**config.mk**
```make
export PLATFORM = ihp-sg13g2
export DESIGN_NAME = seven_led_ctrl
export DESIGN_NICKNAME = d
export VERILOG_FILES = /design/src/rtl/seven_led_pkg.sv /design/src/rtl/seven_led_ctrl_bcd_add3_step.sv /design/src/rtl/seven_led_ctrl.sv
export SDC_FILE = /design/constraint.sdc
export NUM_CORES = 1
export LEC_CHECK = 0
export BUFFER_PORTS_ARGS = -buffer_cell sg13g2_buf_2
export CAP_MARGIN = 20
export CORE_MARGIN = 17
export CORE_UTILIZATION = 36
export DETAILED_ROUTE_END_ITERATION = 8
export PLACE_DENSITY = 0.63
export SLEW_MARGIN = 20
export SYNTH_ARGS = -nofsm -noshare
export SYNTH_HDL_FRONTEND = slang
export SYNTH_SLANG_ARGS = --single-unit
```
**constraint.sdc**
```tcl
create_clock -name i_clk -period 2.2 [get_ports i_clk]
set_input_delay 0.44 -clock i_clk [delete_from_list [all_inputs] [get_ports i_clk]]
set_output_delay 0.44 -clock i_clk [all_outputs]
set_load 0.02 [all_outputs]
```
**src/rtl/seven_led_pkg.sv**
```systemverilog
// Shared types and constants for the seven-segment sequencing controller.
package seven_led_pkg;

  typedef enum logic [1:0] {
    IDLE = 2'd0,
    CONV = 2'd1,
    LOAD = 2'd2
  } state_e;

  localparam int          BCD_DIGITS  = 10;
  localparam int          DISP_DIGITS = 8;
  localparam logic [31:0] MAX_VAL_DEF = 32'd99_999_999;

endpackage

```
**src/rtl/seven_led_ctrl_bcd_add3_step.sv**
```systemverilog
// One double-dabble correction step: every BCD nibble >= 5 gets +3 before the shift.
module bcd_add3_step
  import seven_led_pkg::*;
#(
  parameter int DIGITS = BCD_DIGITS
) (
  input  logic [4*DIGITS-1:0] bcd_i,
  output logic [4*DIGITS-1:0] bcd_o
);

  always_comb begin
    bcd_o = bcd_i;
    for (int d = 0; d < DIGITS; d++) begin
      if (bcd_i[4*d +: 4] >= 4'd5) begin
        bcd_o[4*d +: 4] = bcd_i[4*d +: 4] + 4'd3;
      end
    end
  end

endmodule

```
**src/rtl/seven_led_ctrl.sv**
```systemverilog
// Binary-to-decimal sequencer feeding the 8-digit seven-segment decoder.
// Digits update atomically at the end of a fixed 33-cycle conversion.
module seven_led_ctrl
  import seven_led_pkg::*;
#(
  parameter int                DATA_W  = 32,
  parameter bit                SAT_EN  = 1'b1,
  parameter logic [DATA_W-1:0] MAX_VAL = DATA_W'(MAX_VAL_DEF)
) (
  input  logic              i_clk,
  input  logic              i_rst_ni,
  input  logic              i_wr_en,
  input  logic [DATA_W-1:0] i_wr_data,
  output logic              o_busy,
  output logic              o_done,
  output logic              o_ovf,
  output logic [6:0]        o_hex0,
  output logic [6:0]        o_hex1,
  output logic [6:0]        o_hex2,
  output logic [6:0]        o_hex3,
  output logic [6:0]        o_hex4,
  output logic [6:0]        o_hex5,
  output logic [6:0]        o_hex6,
  output logic [6:0]        o_hex7
);

  localparam int BCD_W  = 4 * BCD_DIGITS;
  localparam int DISP_W = 4 * DISP_DIGITS;
  localparam int CNT_W  = $clog2(DATA_W);

  state_e            state_q, state_d;
  logic [DATA_W-1:0] bin_q, bin_d;
  logic [DATA_W-1:0] pend_q, pend_d;
  logic              pend_vld_q, pend_vld_d;
  logic [BCD_W-1:0]  bcd_q, bcd_d, bcd_adj;
  logic [CNT_W-1:0]  cnt_q, cnt_d;
  logic              ovf_q, ovf_d;
  logic [DISP_W-1:0] disp_q, disp_d;
  logic              ovf_out_q, ovf_out_d;
  logic              done_q, done_d;
  logic              start;
  logic [DATA_W-1:0] start_val;

  bcd_add3_step #(.DIGITS(BCD_DIGITS)) u_add3 (
    .bcd_i (bcd_q),
    .bcd_o (bcd_adj)
  );

  always_ff @(posedge i_clk or negedge i_rst_ni) begin
    if (!i_rst_ni) begin
      state_q    <= IDLE;
      bin_q      <= '0;
      pend_q     <= '0;
      pend_vld_q <= 1'b0;
      bcd_q      <= '0;
      cnt_q      <= '0;
      ovf_q      <= 1'b0;
      disp_q     <= '0;
      ovf_out_q  <= 1'b0;
      done_q     <= 1'b0;
    end else begin
      state_q    <= state_d;
      bin_q      <= bin_d;
      pend_q     <= pend_d;
      pend_vld_q <= pend_vld_d;
      bcd_q      <= bcd_d;
      cnt_q      <= cnt_d;
      ovf_q      <= ovf_d;
      disp_q     <= disp_d;
      ovf_out_q  <= ovf_out_d;
      done_q     <= done_d;
    end
  end

  always_comb begin
    state_d    = state_q;
    bin_d      = bin_q;
    pend_d     = pend_q;
    pend_vld_d = pend_vld_q;
    bcd_d      = bcd_q;
    cnt_d      = cnt_q;
    ovf_d      = ovf_q;
    disp_d     = disp_q;
    ovf_out_d  = ovf_out_q;
    done_d     = 1'b0;
    start      = 1'b0;
    start_val  = i_wr_data;

    case (state_q)
      IDLE: start = i_wr_en;
      CONV: begin
        {bcd_d, bin_d} = {bcd_adj, bin_q} << 1;
        cnt_d          = cnt_q + 1'b1;
        if (cnt_q == CNT_W'(DATA_W - 1)) state_d = LOAD;
        if (i_wr_en) begin
          pend_d     = i_wr_data;
          pend_vld_d = 1'b1;
        end
      end
      LOAD: begin
        disp_d    = (SAT_EN && ovf_q) ? {DISP_DIGITS{4'd9}} : bcd_q[DISP_W-1:0];
        ovf_out_d = ovf_q;
        done_d    = 1'b1;
        // A write arriving in this cycle is newer than anything queued.
        if (i_wr_en) begin
          start      = 1'b1;
          pend_vld_d = 1'b0;
        end else if (pend_vld_q) begin
          start      = 1'b1;
          start_val  = pend_q;
          pend_vld_d = 1'b0;
        end else begin
          state_d = IDLE;
        end
      end
      default: state_d = IDLE;
    endcase

    if (start) begin
      bin_d   = start_val;
      bcd_d   = '0;
      cnt_d   = '0;
      ovf_d   = start_val > MAX_VAL;
      state_d = CONV;
    end
  end

  assign o_busy = (state_q != IDLE) || pend_vld_q;
  assign o_done = done_q;
  assign o_ovf  = ovf_out_q;
  assign o_hex0 = {3'b000, disp_q[3:0]};
  assign o_hex1 = {3'b000, disp_q[7:4]};
  assign o_hex2 = {3'b000, disp_q[11:8]};
  assign o_hex3 = {3'b000, disp_q[15:12]};
  assign o_hex4 = {3'b000, disp_q[19:16]};
  assign o_hex5 = {3'b000, disp_q[23:20]};
  assign o_hex6 = {3'b000, disp_q[27:24]};
  assign o_hex7 = {3'b000, disp_q[31:28]};

endmodule

```
==> run_results.csv, run 1 <==
group,metric,value,unit
pwr,power.leakage,1280,nW
cts,cts_max_path_buffers,3,
cells_and_area,fin_util,43.8,%
status,violations,"fanout limit",
cells_and_area,antenna_cells,0,
sta,drv_fanout,1,
sta,clock_skew,0.00684,ns
worst_setup_path,crit_chain,"inv_2, nor2_1, buf_1, buf_1, buf_1, buf_1, nand3_1, nand2_1",
worst_setup_path,rr_worst_depth,8,
sta,timing.hold.ws,0.271,ns
floorplanning,nWellTaps,0,
synth,yosys-top-cells-area,"dfrbpq_1 55%, mux2_1 11%, o21ai_1 5.7%",
cts,postCtsSetupRepairBufs,0,
floorplanning,chipHeight,220,um
min_path,hold_start,"i_wr_data[27]",
cells_and_area,final_nets,893,
cts,clkTransAtPathRegs,0.02,ns
floorplanning,rows,48,
worst_setup_path,reg2reg_to,"bcd_q[15]",
worst_setup_path,path_max_fanout,7,
pwr,pwr_density_cell,504,nW/um^2
sta,setup_slack,0.565,ns
worst_setup_path,crit_path_start,"state_q[0]",
worst_setup_path,crit_top_cell,"buf_1",
cts,cts-buffers-inserted,49,
worst_setup_path,cp.required,2.45,ns
floorplanning,die_area,48500,sq um
flow_run,drv_cap,0,
worst_setup_path,slowest_delay,0.27,ns
synth,synth_top_area_share,54.5,%
routing,drc_errors,0,
floorplanning,io_pins,94,
pwr,vdd_drop_max,15.3,mV
routing,routed_wl,21.7,mm
worst_setup_path,r2r_setup_slack,0.56,ns
placement,dpl.hpwl,16.5,mm
routing,wire_per_inst,25.0,um
placement,place_ws,0.550,ns
global_routing,grt_pass1_vias,5441,
synth,yosysWarnings,1,
cells_and_area,layout_common_cells,"139 x dfrbpq_1, 82 x nand2_1, 78 x o21ai_1, 78 x buf_2, 77 x mux2_1",
routing,num_vias,5108,
worst_setup_path,r2r-start,"state_q[0]",
sta,hold_viol,0,
cts,cts_resized,0,
cts,clkSinkCount,139,
sta,setup_tns,0,ns
global_routing,grt_pass1_wl,34.6,mm
global_routing,grt.total_usage,6.11,%
sta,timing.fmax,612,MHz
global_routing,grt_max_degree,17,
synth,syn-cell-area,12500,sq um
routing,drtAntennaViolNets,0,
floorplanning,coreArea,33700,sq um
synth,syn_avg_cell_area,17.6,sq um
min_path,hold_path.class,"in -> reg",
sta,relSlewSlack,85.2,%
cells_and_area,final_area,14800,sq um
placement,portBuffers,69,
cts,cts_hold_buf,0,
cells_and_area,syn_to_final_growth,18.3,%
cells_and_area,drive_gt1_share,15.1,%
synth,ys_seq_elements,139,
routing,dr.pass1.iters,4,
placement,gp_congestion,0.489,
synth,synth_flop_cell,"dfrbpq_1",
sta,fin_crit_sh,74.3,%
global_routing,grt_antenna_before_repair,0,
worst_setup_path,crit_type,"reg -> reg",
worst_setup_path,crit_slowest_cell,"dfrbpq_1",
min_path,min_to,"pend_q[27]",
synth,yosysUniqueCellTypes,32,
cts,root_buffer,"buf_8",
synth,syn_inst,711,
worst_setup_path,arrival,1.89,ns
sta,grt_setup_unrepaired,"no",
sta,layout_min_cycle_time,1.64,ns
floorplanning,die_width,220,um
routing,drt-initial-drc-count,227,
sta,worst_pin_slew,0.371,ns
cells_and_area,final_common_cell,"dfrbpq_1",
floorplanning,initial_core_util,37.0,%
cts,cts_tree,"done",
cts,htree_levels,5,
min_path,min_path_cells,2,
status,status,"finished with violations",
cts,clk_latency,0.37,ns
placement,postPlaceCellArea,13200,sq um
synth,yosys.area.top_type,"dfrbpq_1",
sta,drv_slew,0,
worst_setup_path,start_kind,"flip-flop",
worst_setup_path,end_kind,"flip-flop",
routing,viasPerCell,5.89,
sta,finalSetupViolations,0,
synth,synth-seq-area-share,54.5,%
global_routing,grt_overflow,0,
per-stage QoR:
stage	std cells	power, mW
finish	867	7.45
global route	867	7.72
CTS	867	7.49
detailed placement	807	4.39
global placement	807	4.38
floorplan	734	4.23
registers in the layout, summed over array words and instances, names as in the netlist, 2 cells and up:
name,count
cnt_q,5
state_q,2
pend_q,32
disp_q,32
bcd_q,32
bin_q,32
critical path: cells and delay by family (launching register included):
family,cells,cell delay [ns]
buffers and inverters,5,0.84
AND/OR/NAND/NOR,3,0.41
flip-flops,1,0.27
Yosys cell counts (11+ instances only):
cell,count
buf_4,11
nand3_1,18
nand2_1,82
buf_1,49
nand2b_1,17
buf_2,14
and2_1,11
inv_1,45
nor2_1,39
a22oi_1,18
mux2_1,77
dfrbpq_1,139
o21ai_1,78
nor3_1,33
a21oi_1,34
worst max path at each step:
stage	endpoint	slack, ns	cells after the start
detailed placement	bin_q[28]	0.55	7
CTS	bcd_q[19]	0.57	8
finish	bcd_q[15]	0.56	8
floorplan	bin_q[8]	0.86	7
global route	bcd_q[11]	0.41	8
global placement	bcd_q[15]	0.60	8
layer usage:
metal	vias up	track usage (%)	wire [um]	share of wire [%]
Metal1	2795	-	-	-
Metal2	2292	14.5	11600	54
Metal5	-	0	0	0
Metal3	21	10.4	10000	46
Metal4	0	0	77	0.36
report_power, final:
group | switching [mW] | internal (mW)
Sequential | 0.179 | 3.67
Clock | 0.908 | 2.17
Combinational | 0.269 | 0.259
area by class of cell:
class | count | area, sq um
multi-input combinational | 450 | 4750
fill | 2002 | 18900
inverter | 46 | 252
timing repair buffer | 148 | 1220
sequential | 139 | 6810
tie | 24 | 174
clock buffer | 49 | 1500
clock inverter | 11 | 59.9
logic make-up after synthesis:
logic type | Yosys count | synth area share (%)
flops | 139 | 54.5
xor+xnor | 11 | 1.28
simple gates | 221 | 14.6
other cells | 1 | 0.0581
buf+inv | 121 | 7.35
compound gates | 141 | 11.0
mux | 77 | 11.2
No activity file was read; power rests on OpenSTA's default activity.
==> run 2, diff against run 1 <==
--- a/config.mk
+++ b/config.mk
@@ -10,7 +10,7 @@
 export CORE_MARGIN = 17
 export CORE_UTILIZATION = 36
 export DETAILED_ROUTE_END_ITERATION = 8
-export PLACE_DENSITY = 0.63
+export PLACE_DENSITY = 0.65
 export SLEW_MARGIN = 20
 export SYNTH_ARGS = -nofsm -noshare
 export SYNTH_HDL_FRONTEND = slang
==> constraint.sdc (replaced) <==
create_clock -name i_clk -period 1.42 [get_ports i_clk]
set_input_delay 0.284 -clock i_clk [delete_from_list [all_inputs] [get_ports i_clk]]
set_output_delay 0.284 -clock i_clk [all_outputs]
set_load 0.02 [all_outputs]
==> run 2 against run 1 <==
Net effect: the flow still finishes with violations (fanout limit); clock-buffer cell count is the same; global-route usage up 0.066 points; combinational power grew 56%; critical path type unchanged; wire length is 0.53% higher; register-to-register slack got worse by 0.40 ns; via count is 0.31% lower; clock skew is 0.0076 ns higher.
==> run_results.csv, run 2 (synthesis gave the netlist of run 1 again) <==
group,metric,value,unit
status,status,"finished with violations",
status,violations,"fanout limit",
floorplanning,chipHeight,220,um
worst_setup_path,critPathBufInv,2,
pwr,pwr_density_cell,768,nW/um^2
pwr,power.leakage,1270,nW
sta,clock_skew,0.0145,ns
min_path,hold_path.class,"in -> reg",
worst_setup_path,crit_slowest_cell,"nand2_1",
floorplanning,io_pins,94,
sta,finalSetupViolations,0,
global_routing,grt_pass1_wl,35.2,mm
cells_and_area,nFillCells,1995,
cts,cts_max_path_buffers,3,
cells_and_area,seq_area,6810,sq um
cells_and_area,drive_gt1_share,17.4,%
routing,routed_wl,21.8,mm
sta,worst_pin_slew,0.260,ns
sta,drv_fanout,1,
pwr,vdd_drop_max,9.92,mV
sta,relSlewSlack,89.6,%
worst_setup_path,cp.required,1.67,ns
cts,postCtsSetupRepairBufs,0,
floorplanning,nWellTaps,0,
global_routing,grt_antenna_before_repair,0,
routing,drc_errors,0,
routing,drt-initial-drc-count,249,
routing,wire_per_inst,24.8,um
cts,cts_hold_buf,0,
placement,postPlaceCellArea,13500,sq um
sta,drv_slew,0,
cells_and_area,multi_input_area,4750,sq um
global_routing,grt_util_metal4,0,%
global_routing,grt-busiest-layer,"Metal2",
placement,dpl.hpwl,16.5,mm
placement,gp_congestion,0.482,
global_routing,grt.total_usage,6.18,%
cts,clkTransAtPathRegs,0.02,ns
sta,setup_tns,0,ns
floorplanning,die_width,220,um
cts,htree_levels,5,
cts,cts-buffers-inserted,49,
cells_and_area,fin_util,44.6,%
worst_setup_path,path_max_fanout,6,
sta,hold_viol,0,
sta,timing.fmax,796,MHz
cts,cts_resized,0,
floorplanning,coreArea,33700,sq um
global_routing,grtUsagemetal3,10.3,%
routing,drtAntennaViolNets,0,
routing,dr.pass1.iters,4,
floorplanning,initial_core_util,37.0,%
cells_and_area,layout_common_cells,"139 x dfrbpq_1, 88 x buf_2, 82 x nand2_1",
routing,viasPerCell,5.79,
worst_setup_path,start_kind,"flip-flop",
placement,portBuffers,69,
worst_setup_path,slowest_delay,0.29,ns
worst_setup_path,critPathTopFamily,"simple AND/OR/NAND/NOR gates",
worst_setup_path,arrival,1.51,ns
routing,num_vias,5092,
global_routing,grt.metal2_usage,14.9,%
cells_and_area,final_area,15000,sq um
flow_run,drv_cap,0,
floorplanning,rows,48,
cells_and_area,final_common_cell,"dfrbpq_1",
global_routing,grt_overflow,0,
cts,root_buffer,"buf_8",
floorplanning,die_area,48500,sq um
sta,layout_min_cycle_time,1.26,ns
sta,grt_setup_unrepaired,"no",
worst_setup_path,crit_type,"reg -> reg",
cts,cts_tree,"done",
worst_setup_path,end_kind,"flip-flop",
cells_and_area,final_nets,906,
sta,fin_crit_sh,88.5,%
cells_and_area,antenna_cells,0,
global_routing,grt_pass1_vias,5480,
cts,clk_latency,0.38,ns
global_routing,grt_max_degree,17,
cts,clkSinkCount,139,
cells_and_area,syn_to_final_growth,20.5,%
worst_setup_path,crit_chain,"inv_2, nor2_1, nand2_1, buf_2, mux2_1",
[run 2: cell type report]
cell class	instances	area share [%]
tie	24	1.16
multi-input combinational	450	31.6
inverter	46	1.68
clock inverter	11	0.398
clock buffer	49	10.0
timing repair buffer	161	9.95
sequential	139	45.2
[run 2: final timing paths]
| check | from | endpoint | slack, ns | cells after the start |
|---|---|---|---|---|
| setup / recovery | state_q[0] | pend_q[3] | 0.16 | 5 |
| hold / removal | i_wr_data[27] | pend_q[27] | 0.12 | 2 |
| setup reg to reg | state_q[0] | pend_q[3] | 0.16 | 5 |
| hold reg to reg | disp_q[17] | disp_q[17] | 0.28 | 2 |
| max in group asynchronous | i_rst_ni | disp_q[16] | 0.83 | 4 |
| min in group asynchronous | i_rst_ni | pend_q[26] | 0.27 | 2 |
[run 2: through the flow]
stage | worst slack [ns] | hold WS, ns | cells | total power [mW]
global route | 0.0451 | 0.0820 | 880 | 12.0
floorplan | 0.239 | 0.267 | 734 | 6.56
detailed placement | 0.146 | 0.275 | 820 | 6.81
finish | 0.164 | 0.118 | 880 | 11.6
global placement | 0.166 | 0.272 | 820 | 6.79
CTS | 0.155 | 0.0922 | 880 | 11.6
[run 2: metal layers]
layer / vias up / routed length, um
Metal3: 44 / 9770
Metal5: - / 0
Metal1: 2819 / -
Metal4: 0 / 157
Metal2: 2229 / 11900
[run 2: report_power, final]
group / switching, mW / total (mW) / internal, mW
registers: 0.271 / 5.95 / 5.68
logic: 0.416 / 0.826 / 0.409
clock network: 1.42 / 4.78 / 3.36
